**src/rtl/cpu_pipe_pkg.sv**
```systemverilog
// Shared pipeline definitions: controller state encoding, instruction width
// and the NOP encoding loaded into IF/ID on a flush.
package cpu_pipe_pkg;

   localparam int unsigned INSTR_W = 16;

   localparam logic [INSTR_W-1:0] NOP_INSTR = '0;

   typedef enum logic [1:0] {
      RUN   = 2'd0,
      STALL = 2'd1,
      FLUSH = 2'd2
   } state_t;

endpackage

```
**src/rtl/pipe_stall_ctrl_if.sv**
```systemverilog
// IF/ID stall-control bundle between the hazard/branch logic and the
// pipe_stall_ctrl block. Optional macro: STALL_PERF_CNT_EN adds stall_cnt.
interface pipe_stall_ctrl_if;
   import cpu_pipe_pkg::*;

   logic               hz_stall;
   logic [1:0]         hz_cycles;
   logic               br_flush;
   logic [INSTR_W-1:0] if_instr;
   logic [INSTR_W-1:0] if_pc1;
   logic               pc_en;
   logic [INSTR_W-1:0] id_instr;
   logic [INSTR_W-1:0] id_pc1;
   logic               id_valid;
   logic               ex_bubble;
   logic               busy;
`ifdef STALL_PERF_CNT_EN
   logic [15:0]        stall_cnt;

   modport master (
      output hz_stall, hz_cycles, br_flush, if_instr, if_pc1,
      input  pc_en, id_instr, id_pc1, id_valid, ex_bubble, busy, stall_cnt
   );

   modport slave (
      input  hz_stall, hz_cycles, br_flush, if_instr, if_pc1,
      output pc_en, id_instr, id_pc1, id_valid, ex_bubble, busy, stall_cnt
   );
`else
   modport master (
      output hz_stall, hz_cycles, br_flush, if_instr, if_pc1,
      input  pc_en, id_instr, id_pc1, id_valid, ex_bubble, busy
   );

   modport slave (
      input  hz_stall, hz_cycles, br_flush, if_instr, if_pc1,
      output pc_en, id_instr, id_pc1, id_valid, ex_bubble, busy
   );
`endif

endinterface

```
**src/rtl/pipe_stall_ctrl.sv**
```systemverilog
// Pipeline stall/flush controller: owns the IF/ID register, gates the PC
// and injects ID/EX bubbles for load-use stalls and taken branches.
// Optional macro: STALL_PERF_CNT_EN adds a saturating stall-cycle counter.
module pipe_stall_ctrl
   import cpu_pipe_pkg::*;
(
   input  logic              clk,
   input  logic              rst_n,
   pipe_stall_ctrl_if.slave  bus
);

   state_t             state, state_nxt;
   logic [1:0]         cnt, cnt_nxt;
   logic [1:0]         n_req;
   logic               pc_en_c;
   logic               bubble_c;
   logic               load_c;
   logic               flush_c;
   logic [INSTR_W-1:0] id_instr_q;
   logic [INSTR_W-1:0] id_pc1_q;
   logic               id_valid_q;

   // Next-state and combinational pipeline controls; flush outranks stall.
   always_comb begin
      state_nxt = state;
      cnt_nxt   = cnt;
      pc_en_c   = 1'b1;
      bubble_c  = 1'b0;
      load_c    = 1'b0;
      flush_c   = 1'b0;
      n_req     = (bus.hz_cycles == 2'd0) ? 2'd1 : bus.hz_cycles;
      unique case (state)
         RUN: begin
            if (bus.br_flush) begin
               bubble_c  = 1'b1;
               flush_c   = 1'b1;
               cnt_nxt   = '0;
               state_nxt = FLUSH;
            end else if (bus.hz_stall) begin
               pc_en_c   = 1'b0;
               bubble_c  = 1'b1;
               cnt_nxt   = n_req - 2'd1;
               state_nxt = (n_req > 2'd1) ? STALL : RUN;
            end else begin
               load_c    = 1'b1;
            end
         end
         STALL: begin
            if (bus.br_flush) begin
               bubble_c  = 1'b1;
               flush_c   = 1'b1;
               cnt_nxt   = '0;
               state_nxt = FLUSH;
            end else begin
               pc_en_c   = 1'b0;
               bubble_c  = 1'b1;
               // cnt<=1 rather than ==1 so a corrupted 0 can never wrap.
               if (cnt <= 2'd1) begin
                  cnt_nxt   = '0;
                  state_nxt = RUN;
               end else begin
                  cnt_nxt   = cnt - 2'd1;
               end
            end
         end
         FLUSH: begin
            bubble_c  = 1'b1;
            flush_c   = 1'b1;
            cnt_nxt   = '0;
            state_nxt = RUN;
         end
         default: begin
            cnt_nxt   = '0;
            state_nxt = RUN;
         end
      endcase
      // Outputs are forced to their idle values for the whole reset window.
      if (!rst_n) begin
         pc_en_c  = 1'b1;
         bubble_c = 1'b0;
      end
   end

   // Controller state and remaining-cycle counter.
   always_ff @(posedge clk or negedge rst_n) begin
      if (!rst_n) begin
         state <= RUN;
         cnt   <= '0;
      end else begin
         state <= state_nxt;
         cnt   <= cnt_nxt;
      end
   end

   // IF/ID register: load on free run, NOP on flush, hold otherwise.
   always_ff @(posedge clk or negedge rst_n) begin
      if (!rst_n) begin
         id_instr_q <= NOP_INSTR;
         id_pc1_q   <= '0;
         id_valid_q <= 1'b0;
      end else if (flush_c) begin
         id_instr_q <= NOP_INSTR;
         id_pc1_q   <= '0;
         id_valid_q <= 1'b0;
      end else if (load_c) begin
         id_instr_q <= bus.if_instr;
         id_pc1_q   <= bus.if_pc1;
         id_valid_q <= 1'b1;
      end
   end

`ifdef STALL_PERF_CNT_EN
   logic [15:0] stall_cnt_q;

   // Saturating count of clock edges on which the PC was frozen.
   always_ff @(posedge clk or negedge rst_n) begin
      if (!rst_n) begin
         stall_cnt_q <= '0;
      end else if (!pc_en_c && (stall_cnt_q != '1)) begin
         stall_cnt_q <= stall_cnt_q + 16'd1;
      end
   end

   assign bus.stall_cnt = stall_cnt_q;
`endif

   assign bus.pc_en     = pc_en_c;
   assign bus.ex_bubble = bubble_c;
   assign bus.busy      = (state != RUN);
   assign bus.id_instr  = id_instr_q;
   assign bus.id_pc1    = id_pc1_q;
   assign bus.id_valid  = id_valid_q;

endmodule

```
**src/flat_wrapper.sv**
```systemverilog
// flat-port wrapper written by rule: the top's interface ports become plain ports
module pipe_stall_ctrl_flat import cpu_pipe_pkg::*;
  (clk, rst_n, bus_hz_stall, bus_hz_cycles, bus_br_flush, bus_if_instr, bus_if_pc1, bus_pc_en, bus_id_instr, bus_id_pc1, bus_id_valid, bus_ex_bubble, bus_busy);
  pipe_stall_ctrl_if bus_i ();
  input  logic clk;
  input  logic rst_n;
  input wire logic [$bits(bus_i.hz_stall)-1:0] bus_hz_stall;
  input wire logic [$bits(bus_i.hz_cycles)-1:0] bus_hz_cycles;
  input wire logic [$bits(bus_i.br_flush)-1:0] bus_br_flush;
  input wire logic [$bits(bus_i.if_instr)-1:0] bus_if_instr;
  input wire logic [$bits(bus_i.if_pc1)-1:0] bus_if_pc1;
  output wire logic [$bits(bus_i.pc_en)-1:0] bus_pc_en;
  output wire logic [$bits(bus_i.id_instr)-1:0] bus_id_instr;
  output wire logic [$bits(bus_i.id_pc1)-1:0] bus_id_pc1;
  output wire logic [$bits(bus_i.id_valid)-1:0] bus_id_valid;
  output wire logic [$bits(bus_i.ex_bubble)-1:0] bus_ex_bubble;
  output wire logic [$bits(bus_i.busy)-1:0] bus_busy;
  assign bus_i.hz_stall = bus_hz_stall;
  assign bus_i.hz_cycles = bus_hz_cycles;
  assign bus_i.br_flush = bus_br_flush;
  assign bus_i.if_instr = bus_if_instr;
  assign bus_i.if_pc1 = bus_if_pc1;
  assign bus_pc_en = bus_i.pc_en;
  assign bus_id_instr = bus_i.id_instr;
  assign bus_id_pc1 = bus_i.id_pc1;
  assign bus_id_valid = bus_i.id_valid;
  assign bus_ex_bubble = bus_i.ex_bubble;
  assign bus_busy = bus_i.busy;
  pipe_stall_ctrl u_core (.clk(clk), .rst_n(rst_n), .bus(bus_i));
endmodule
```
**config.mk**
```make
export PLATFORM = asap7
export DESIGN_NAME = pipe_stall_ctrl_flat
export DESIGN_NICKNAME = d
export VERILOG_FILES = /design/src/rtl/cpu_pipe_pkg.sv /design/src/rtl/pipe_stall_ctrl_if.sv /design/src/rtl/pipe_stall_ctrl.sv /design/src/flat_wrapper.sv
export SDC_FILE = /design/constraint.sdc
export NUM_CORES = 1
export LEC_CHECK = 0
export BUFFER_PORTS_ARGS = -buffer_cell BUFx2_ASAP7_75t_R
export CAP_MARGIN = 40
export CORE_MARGIN = 1.2
export CORE_UTILIZATION = 35
export CORNER = BC
export CTS_BUF_LIST = BUFx4_ASAP7_75t_R
export DETAILED_ROUTE_END_ITERATION = 10
export GPL_ROUTABILITY_DRIVEN = 0
export MAX_ROUTING_LAYER = M5
export PLACE_DENSITY_LB_ADDON = 0.08
export SLEW_MARGIN = 20
export SYNTH_ARGS = -nofsm -noshare
export SYNTH_HDL_FRONTEND = slang
export SYNTH_SLANG_ARGS = --single-unit
```
**constraint.sdc**
```tcl
# times in ps, capacitances in fF
create_clock -name clk -period 320 [get_ports clk]
set_input_delay 64 -clock clk [delete_from_list [all_inputs] [get_ports clk]]
set_output_delay 64 -clock clk [all_outputs]
set_load 2 [all_outputs]
```
# After elaboration in Yosys (flattened, before gate mapping)
# Index checks and enable logic that the tools add are counted.
# word_totals
regBits	37
wordCells	50
# op_classes
eq_ne	4
n_mux	30
add_sub_neg	2
n_reduce_logical	7
order_cmp	2
# ops
op	n
2-to-1 mux 16 bit	4
2-to-1 mux 2 bit	9
2-to-1 mux 1 bit	12
one-hot mux 2 bit (2 select lines)	2
one-hot mux 1 bit (2 select lines)	3
logical NOT 2 bit	2
nonzero test 2 bit	2
OR reduction 2 bit	2
subtractor 2 x 1 -> 2 bit (second input constant)	2
inequality test 3 x 2 -> 1 bit (second input constant)	1
inequality test 3 bit (second input constant)	1
equality test 2 x 1 -> 1 bit (second input constant)	1
equality test 2 bit (second input constant)	1
> comparator 2 x 1 -> 1 bit (second input constant)	1
<= comparator 2 x 1 -> 1 bit (second input constant)	1
AND reduction 2 bit	1

# Logic depth before layout (Yosys ltp)
# Gate-level depths: netlist of run 1.
# logic_depth
ltp_word	7
ltp_mapped	5
depth_no_buf	3

# Least setup slack after synthesis of run 1
# No wires, ideal clock.
# synth_timing
path_kind	input to output
start	in bus_br_flush
end	out bus_ex_bubble
arrival_time_ps	151.5
stages	5
required_time_ps	256.0
slack_ps	104.5
cell_sequence	BUFx6f > INVx3 > AND4x2 > BUFx6f > NOR3x1
# synth_via
elab_chain_cells	3
# synth_rtl
element	line_no	rtl
start, declared	flat_wrapper.sv:9	input wire logic [$bits(bus_i.br_flush)-1:0] bus_br_flush;
2-to-1 mux 1 bit	pipe_stall_ctrl.sv:34	if (bus.br_flush) begin
one-hot mux 1 bit (2 select lines)	pipe_stall_ctrl.sv:32	unique case (state)
2-to-1 mux 1 bit	pipe_stall_ctrl.sv:78	if (!rst_n) begin
end, declared	flat_wrapper.sv:16	output wire logic [$bits(bus_i.ex_bubble)-1:0] bus_ex_bubble;
# Every way passes these cells.

# Worst setup path in the final report of run 1
# layout_timing
start	reg u_core.state[1]
end	out bus_pc_en
# layout_via
elab_chain_cells	3
elab_cells_between_ends	4
cone_classes	eq/ne (1); mux (2); reduce/logical (1)
# layout_rtl
element	line_no	rtl
start, declared	pipe_stall_ctrl.sv:12	state_t state, state_nxt;
start signal, assigned	pipe_stall_ctrl.sv:90	state <= state_nxt;
equality test 2 x 1 -> 1 bit or logical NOT 2 bit (tied branches)	pipe_stall_ctrl.sv:32	
one-hot mux 1 bit (2 select lines) (*)	pipe_stall_ctrl.sv:32	
2-to-1 mux 1 bit (*)	pipe_stall_ctrl.sv:78	
end, declared	flat_wrapper.sv:12	output wire logic [$bits(bus_i.pc_en)-1:0] bus_pc_en;
# Every way passes the cells marked *; elsewhere a longest branch is shown, timed or not.

==> results of run 1 <==
-- worst max-delay path, delay by kind of cell, from the launching register on --
kind                   cells  cell delay, ps
buffers and inverters      2              33
and+or+nand+nor            1              23
AOI/OAI and AO/OA          1              16
DFF                        1              65
-- final cells by class --
type | instances | area, sq um
clock buffer | 6 | 0.612
clock inverter | 1 | 0.0583
fill | 378 | 31.6
inverter | 42 | 1.87
multi-input combinational | 54 | 6.74
sequential | 37 | 14.0
tap | 58 | 1.69
tie | 37 | 1.62
timing repair buffer | 76 | 5.64
-- kinds of logic after synthesis --
logic type	share of synthesized area, %
AO/OA/AOI/OAI	22.4
buffers and inverters	11.9
flip-flops	59.4
other	0.185
AND/OR/NAND/NOR	6.11
-- stage by stage --
stage               util [%]  cells  cell area (sq um)  hold slack, ps
finish                  50.5    311               32.3            35.1
global route            50.5    311               32.3            33.0
CTS                     50.5    311               32.3            34.6
detailed placement      49.5    304               31.6            42.3
global placement        49.2    303               31.4            42.9
floorplan                  -    179               25.2            40.3
-- state kept, by name, indices dropped and copies added (netlist names) --
name                 flops
u_core.bus.id_pc1       16
u_core.cnt               2
u_core.state             2
u_core.bus.id_valid      1
u_core.bus.id_instr     16
-- power by group through the flow --
stage	sequential, mW	clock, mW	combinational, mW
detailed placement	0.132	0	0.0658
finish	0.129	0.100	0.0649
floorplan	0.130	0	0.0406
global placement	0.132	0	0.0645
CTS	0.129	0.102	0.0660
global route	0.129	0.107	0.0693
-- layer usage --
metal / global-route usage [%] / vias to the layer above / part of all wire (%)
M1: - / 651 / -
M2: 13.0 / 854 / 41
M3: 9.42 / 97 / 43
M4: 1.95 / 51 / 5.9
M5: 3.25 / 0 / 9.6
M6: - / 0 / 0
M7: - / - / 0
-- final timing paths --
path | start | endpoint | slack, ps | depth (start not counted)
max | u_core.state[1]$_DFFE_PN0P_ | bus_pc_en | 78 | 4
min | bus_if_pc1[10] | u_core.bus.id_pc1[10]$_DFFE_PN0P_ | 35 | 2
max reg2reg | u_core.state[1]$_DFFE_PN0P_ | u_core.cnt[0]$_DFFE_PN0P_ | 134 | 3
min reg2reg | u_core.cnt[1]$_DFFE_PN0P_ | u_core.cnt[1]$_DFFE_PN0P_ | 43 | 1
max in group asynchronous | rst_n | u_core.cnt[1]$_DFFE_PN0P_ | 252 | 2
min in group asynchronous | rst_n | u_core.bus.id_instr[9]$_DFFE_PN0P_ | 46 | 2
-- placed cells by master, fill, tap and decap left out, drive strengths merged --
master     count
NOR3           1
AOI22          1
OR5            1
NAND2          3
AOI21          2
AO211          1
AND2           1
BUF           82
TIEHI         37
INV           43
AO22          32
OR4            2
OA31           1
AND5           2
OR3            2
NOR2           1
AND4           1
AO21           3
DFFASRHQN     37
==> results.md, run 1 <==
- Status: finished, final reports clean
- FFs w/ async S/R, synth: 100%
- Row count: 29
- Final worst setup slack: around 78 ps
- Post-Syn Area: approximately 24 sq um
- Slowest stage delay, CP: ~65 ps
- TritonRoute pass-1 iters: 3
- Peak VDD IR: between 2 and 2.5 mV
- Total wire length: between 500 and 600 um
- DR WL/cell: approximately 1.6 um
- Synthesis-stage register bit count: 37
- Reg clk slew, reported paths: around 16 ps
- CTS buffer count: 5
- Worst Hold Class: in -> reg
- Die span in y: between 10 and 15 um
- Unrepaired setup endpoints after global routing: no
- ANT cells: 0
- M3 wire length: about 220 um
- P_leak: between 10 and 15 nW
- Switching share of power: 32.6%
- Initial Utilization: 37.0%
- Vias in the first global route: 1,537
- Setup violators final: 0
- Slowest cell on crit path: DFFASRHQNx1
- Period utilization: about three quarters
- Dpl hpwl: 381 um
- Drt drc: 0
- Clock latency on the worst-skew pair: around 40 ps
- P per Cell Area: slightly above 9000 nW/um^2
- Iter 0 DRT Violations: 38
- Minimum clock period: approximately 240 ps
- Hold buffers post-CTS: 0
- Slew Limit Fails: 0
- CTS tree: done
- Final hold vios: 0
- NetSw: between 90 and 100 uW
- Antenna Nets Post-Route: 0
- Total Power: 294 uW
- Area share of the largest cell type after synthesis: 59.4%
- Slew margin rel.: between 70 and 80%
- Seq pwr share: 43.8%
- Grt ovf: 0
- Total clock sinks: 37
- Max Fclk: approximately 4.1 GHz
- Count of cell types in the netlist: 23
- Share of post-route cells with drive strength above 1: a little over a third
- Synth top area cells: DFFASRHQNx1 59%, AO22x1 18%, INVx1 7.6%
- Post-CTS setup buffers: 0
- Syn Inst Count: ~140
- CTS H-Tree Depth: 2
- Die footprint: about 110 sq um
- Power share of the combinational group: between 20 and 25%
- Largest driver fanout on the critical path: 9
- Setup tns final: 0 ps
- Leading area contributor after synthesis: DFFASRHQNx1
- Vias per std cell: 5.32
- Worst setup EP type: output port
- Root buffer cell: BUFx4
- Clk pwr share: 34.1%
- Core box area: 63.8 sq um
- Most frequent cell after synthesis: INVx1
- Clk buf depth: 2
- Syn-to-layout area delta: 36.5%
- M2 WL: 211 um
- Syn Area/Cell: ~0.17 sq um
- Setup CP Type: reg -> out
- Crit path launch type: flop
- Fin nets: a little under 300
- Post-synthesis sequential area ratio: between 50% and 60%
- Ports: 74
- Resize count post-CTS: 0
- Global-route wire length before repair: approximately 780 um
- Synth warn: 1
- CP cell instances: INVx1 > OR3x1 > AO21x1 > BUFx2
- Maxcap violations: 0
- Worst Path Arrival: approximately 180 ps
- Worst EP required: ~260 ps
- Routed via count: ~1,700
- Total track usage: ~7.2%
- Synth cell count leaders: 41 x INVx1, 37 x DFFASRHQNx1, 32 x AO22x1
- Setup Skew: 1.78 ps
- Int Pwr: roughly 200 uW
- M4 wire len: about 30 um
- DIE WIDTH: 10.6 um
- Worst-margin pin slew: 86.5 ps
- Port buffer count: between 70 and 80
- Synth Flop Type: DFFASRHQNx1
- Post-place setup slack: between 100 and 150 ps
- Largest net degree at the start of global routing: 38
Note: power is estimated with default switching activity, not from simulation.
==> run 2, diff against run 1 <==
==> constraint.sdc (replaced) <==
# times in ps, capacitances in fF
create_clock -name clk -period 200 [get_ports clk]
set_input_delay 40 -clock clk [delete_from_list [all_inputs] [get_ports clk]]
set_output_delay 40 -clock clk [all_outputs]
set_load 2 [all_outputs]
==> results.md, run 2 (synthesized netlist as in run 1, its figures left out) <==
- P_leak: 13.1 nW (was 12.4 nW)
- Clk buf depth: 2 (unchanged)
- CP cell instances: INVx1 > OR3x1 > AO21x1 > BUFx3 (was INVx1 > OR3x1 > AO21x1 > BUFx2)
- Total Power: 477 uW (was 294 uW)
- Slew Limit Fails: 0 (unchanged)
- Peak VDD IR: 3.32 mV (was 2.17 mV)
- Status: finished, final reports clean (unchanged)
- P per Cell Area: 14,500 nW/um^2 (was 9120 nW/um^2)
- Crit path launch type: flop (unchanged)
- Vias per std cell: 5.50 (was 5.32)
- Most frequent cells in the layout: 72 x BUFx2, 41 x INVx1, 37 x DFFASRHQNx1, 37 x TIEHIx1, 32 x AO22x1 (was 73 x BUFx2, 41 x INVx1, 37 x DFFASRHQNx1, 37 x TIEHIx1, 32 x AO22x1)
- DR WL/cell: 1.65 um (was 1.64 um)
- Vias in the first global route: 1,694 (was 1,537)
- Core box area: 63.8 sq um (unchanged)
- Die span in y: 10.6 um (unchanged)
- Hold buffers post-CTS: 0 (unchanged)
- Total track usage: 7.61% (was 7.23%)
- Unrepaired setup endpoints after global routing: yes (was no)
- Largest net degree at the start of global routing: 38 (unchanged)
- Area of the multi-input gates: 6.79 sq um (was 6.74 sq um)
- Drt drc: 0 (unchanged)
- Most common cell after layout, fill and taps aside: BUFx2 (unchanged)
- Worst Hold Class: in -> reg (unchanged)
- Filler instances: 379 (was 378)
- Fin nets: 298 (was 291)
- Setup Skew: 2.42 ps (was 1.78 ps)
- Clock latency on the worst-skew pair: 41 ps (was 40 ps)
- Total wire length: 524 um (was 509 um)
- R2r setup slk: 37 ps (was 134 ps)
- Maxcap violations: 0 (unchanged)
- Largest driver fanout on the critical path: 4 (was 9)
- Critical path origin: u_core.state[1]$_DFFE_PN0P_ (unchanged)
- Reg-to-reg endpoint: u_core.bus.id_pc1[0]$_DFFE_PN0P_ (was u_core.cnt[0]$_DFFE_PN0P_)
- Max Fclk: ~5.1 GHz
- Period utilization: 97.8%
- Die footprint: 113 sq um (unchanged)
- Worst EP required: 160 ps (was 256 ps)
- Global-route wire length before repair: 825 um (was 783 um)
- CTS buffer count: 5 (unchanged)
- Port buffer count: 73 (unchanged)
- Worst Path Arrival: 156 ps (was 178 ps)
- Grt ovf: 0 (unchanged)
- Fin util: 51.6% (was 50.5%)
- Register area: 14.0 sq um (unchanged)
- Ports: 74 (unchanged)
- Final hold vios: 0 (unchanged)
- Slew margin rel.: 73.4% (was 73.0%)
- Routed via count: 1,750 (was 1,653)
- Reg2reg start: u_core.state[1]$_DFFE_PN0P_ (unchanged)
- Worst Reg-to-Reg Cells: 5 (was 3)
- Root buffer cell: BUFx4 (unchanged)
- Share of post-route cells with drive strength above 1: 36.9% (was 34.8%)
- Row count: 29 (unchanged)
- WHS Path Cells: 2 (unchanged)
- Total clock sinks: 37 (unchanged)
- Reg clk slew, reported paths: 16 ps (about the same)
- CTS tree: done (unchanged)
- Antenna Nets Post-Route: 0 (unchanged)
- TritonRoute pass-1 iters: 2 (was 3)
- ANT cells: 0 (unchanged)
- CTS H-Tree Depth: 2 (unchanged)
- Crit path to: bus_pc_en (unchanged)
- Slowest stage delay, CP: 51 ps (was 65 ps)
- Initial Utilization: 37.0% (unchanged)
- Syn-to-layout area delta: 39.4% (was 36.5%)
- Dpl hpwl: 392 um (was 381 um)
- Iter 0 DRT Violations: 37 (was 38)
- Slowest cell on crit path: DFFASRHQNx1 (unchanged)
- Setup violators final: 0 (unchanged)
- Worst setup EP type: output port (unchanged)
- DIE WIDTH: 10.6 um (unchanged)
- Worst-margin pin slew: 85.2 ps (was 86.5 ps)
- Minimum clock period: 196 ps
- Setup CP Type: reg -> out (unchanged)
[run 2: cell count changes in the layout (fill, tap and decap cells not counted), sizes merged]
cell  change
BUF       +7
[run 2: critical path, delay by kind of cell, from the launching register on]
kind | cells | cell delay, ps
and+or+nand+nor | 1 | 21
AOI/OAI and AO/OA | 1 | 16
buffers and inverters | 2 | 26
DFF | 1 | 51
[run 2: worst min path at each step]
stage / slack (ps) / startpoint / to
2_1_floorplan: 23 / rst_n / u_core.bus.id_instr[0]$_DFFE_PN0P_
3_3_place_gp: 43 / u_core.cnt[1]$_DFFE_PN0P_ / u_core.cnt[1]$_DFFE_PN0P_
3_5_place_dp: 43 / u_core.cnt[1]$_DFFE_PN0P_ / u_core.cnt[1]$_DFFE_PN0P_
4_1_cts: 11 / bus_if_pc1[8] / u_core.bus.id_pc1[8]$_DFFE_PN0P_
5_1_grt: 9 / bus_if_instr[11] / u_core.bus.id_instr[11]$_DFFE_PN0P_
6_report: 11 / bus_if_pc1[14] / u_core.bus.id_pc1[14]$_DFFE_PN0P_
[run 2: per-stage QoR]
stage / instances / hold WS (ps) / cell area [sq um] / worst slack, ps / TNS [ps]
floorplan: 179 / 23.1 / 25.2 / 32.5 / 0
global placement: 307 / 43.5 / 31.8 / 30.7 / 0
detailed placement: 307 / 42.7 / 31.8 / 30.1 / 0
CTS: 316 / 10.5 / 32.7 / 0.535 / 0
global route: 318 / 8.88 / 32.9 / -2.88 / -2.88
finish: 318 / 10.7 / 32.9 / 4.31 / 0
[run 2: repair_timing]
| item | CTS | global route |
|---|---|---|
| setup buffers | 2 | 2 |
| pin swaps | 0 | 1 |
| gates resized for setup | 0 | 2 |
| endpoints found under the setup margin | 2 | 2 |
| cloned | 0 | 0 |
[run 2: report_power, final]
group          leakage [nW]  switching, mW  total, mW  internal [mW]
combinational          8.78         0.0611      0.112         0.0504
clock                 0.489         0.0876      0.161         0.0734
sequential             3.86        0.00686      0.205          0.198
total                  13.1          0.156      0.477          0.322
[run 2: area by class of cell]
cell class                      instances  area share (%)
Tie cell                               37            4.91
Clock buffer                            6            1.86
Inverter                               42            5.67
Multi-Input combinational cell         54            20.6
Sequential cell                        37            42.6
Tap cell                               58            5.14
Clock inverter                          1           0.177
Timing Repair Buffer                   83            19.0
[run 2: metal layers]
| layer | up-vias | track usage (%) | wire [um] |
|---|---|---|---|
| M4 | 48 | 2.38 | 38 |
| M2 | 920 | 12.9 | 211 |
| M6 | 0 | - | 0 |
| M1 | 665 | - | - |
| M3 | 117 | 10.4 | 223 |
| M5 | 0 | 3.37 | 51 |
| M7 | - | - | 0 |
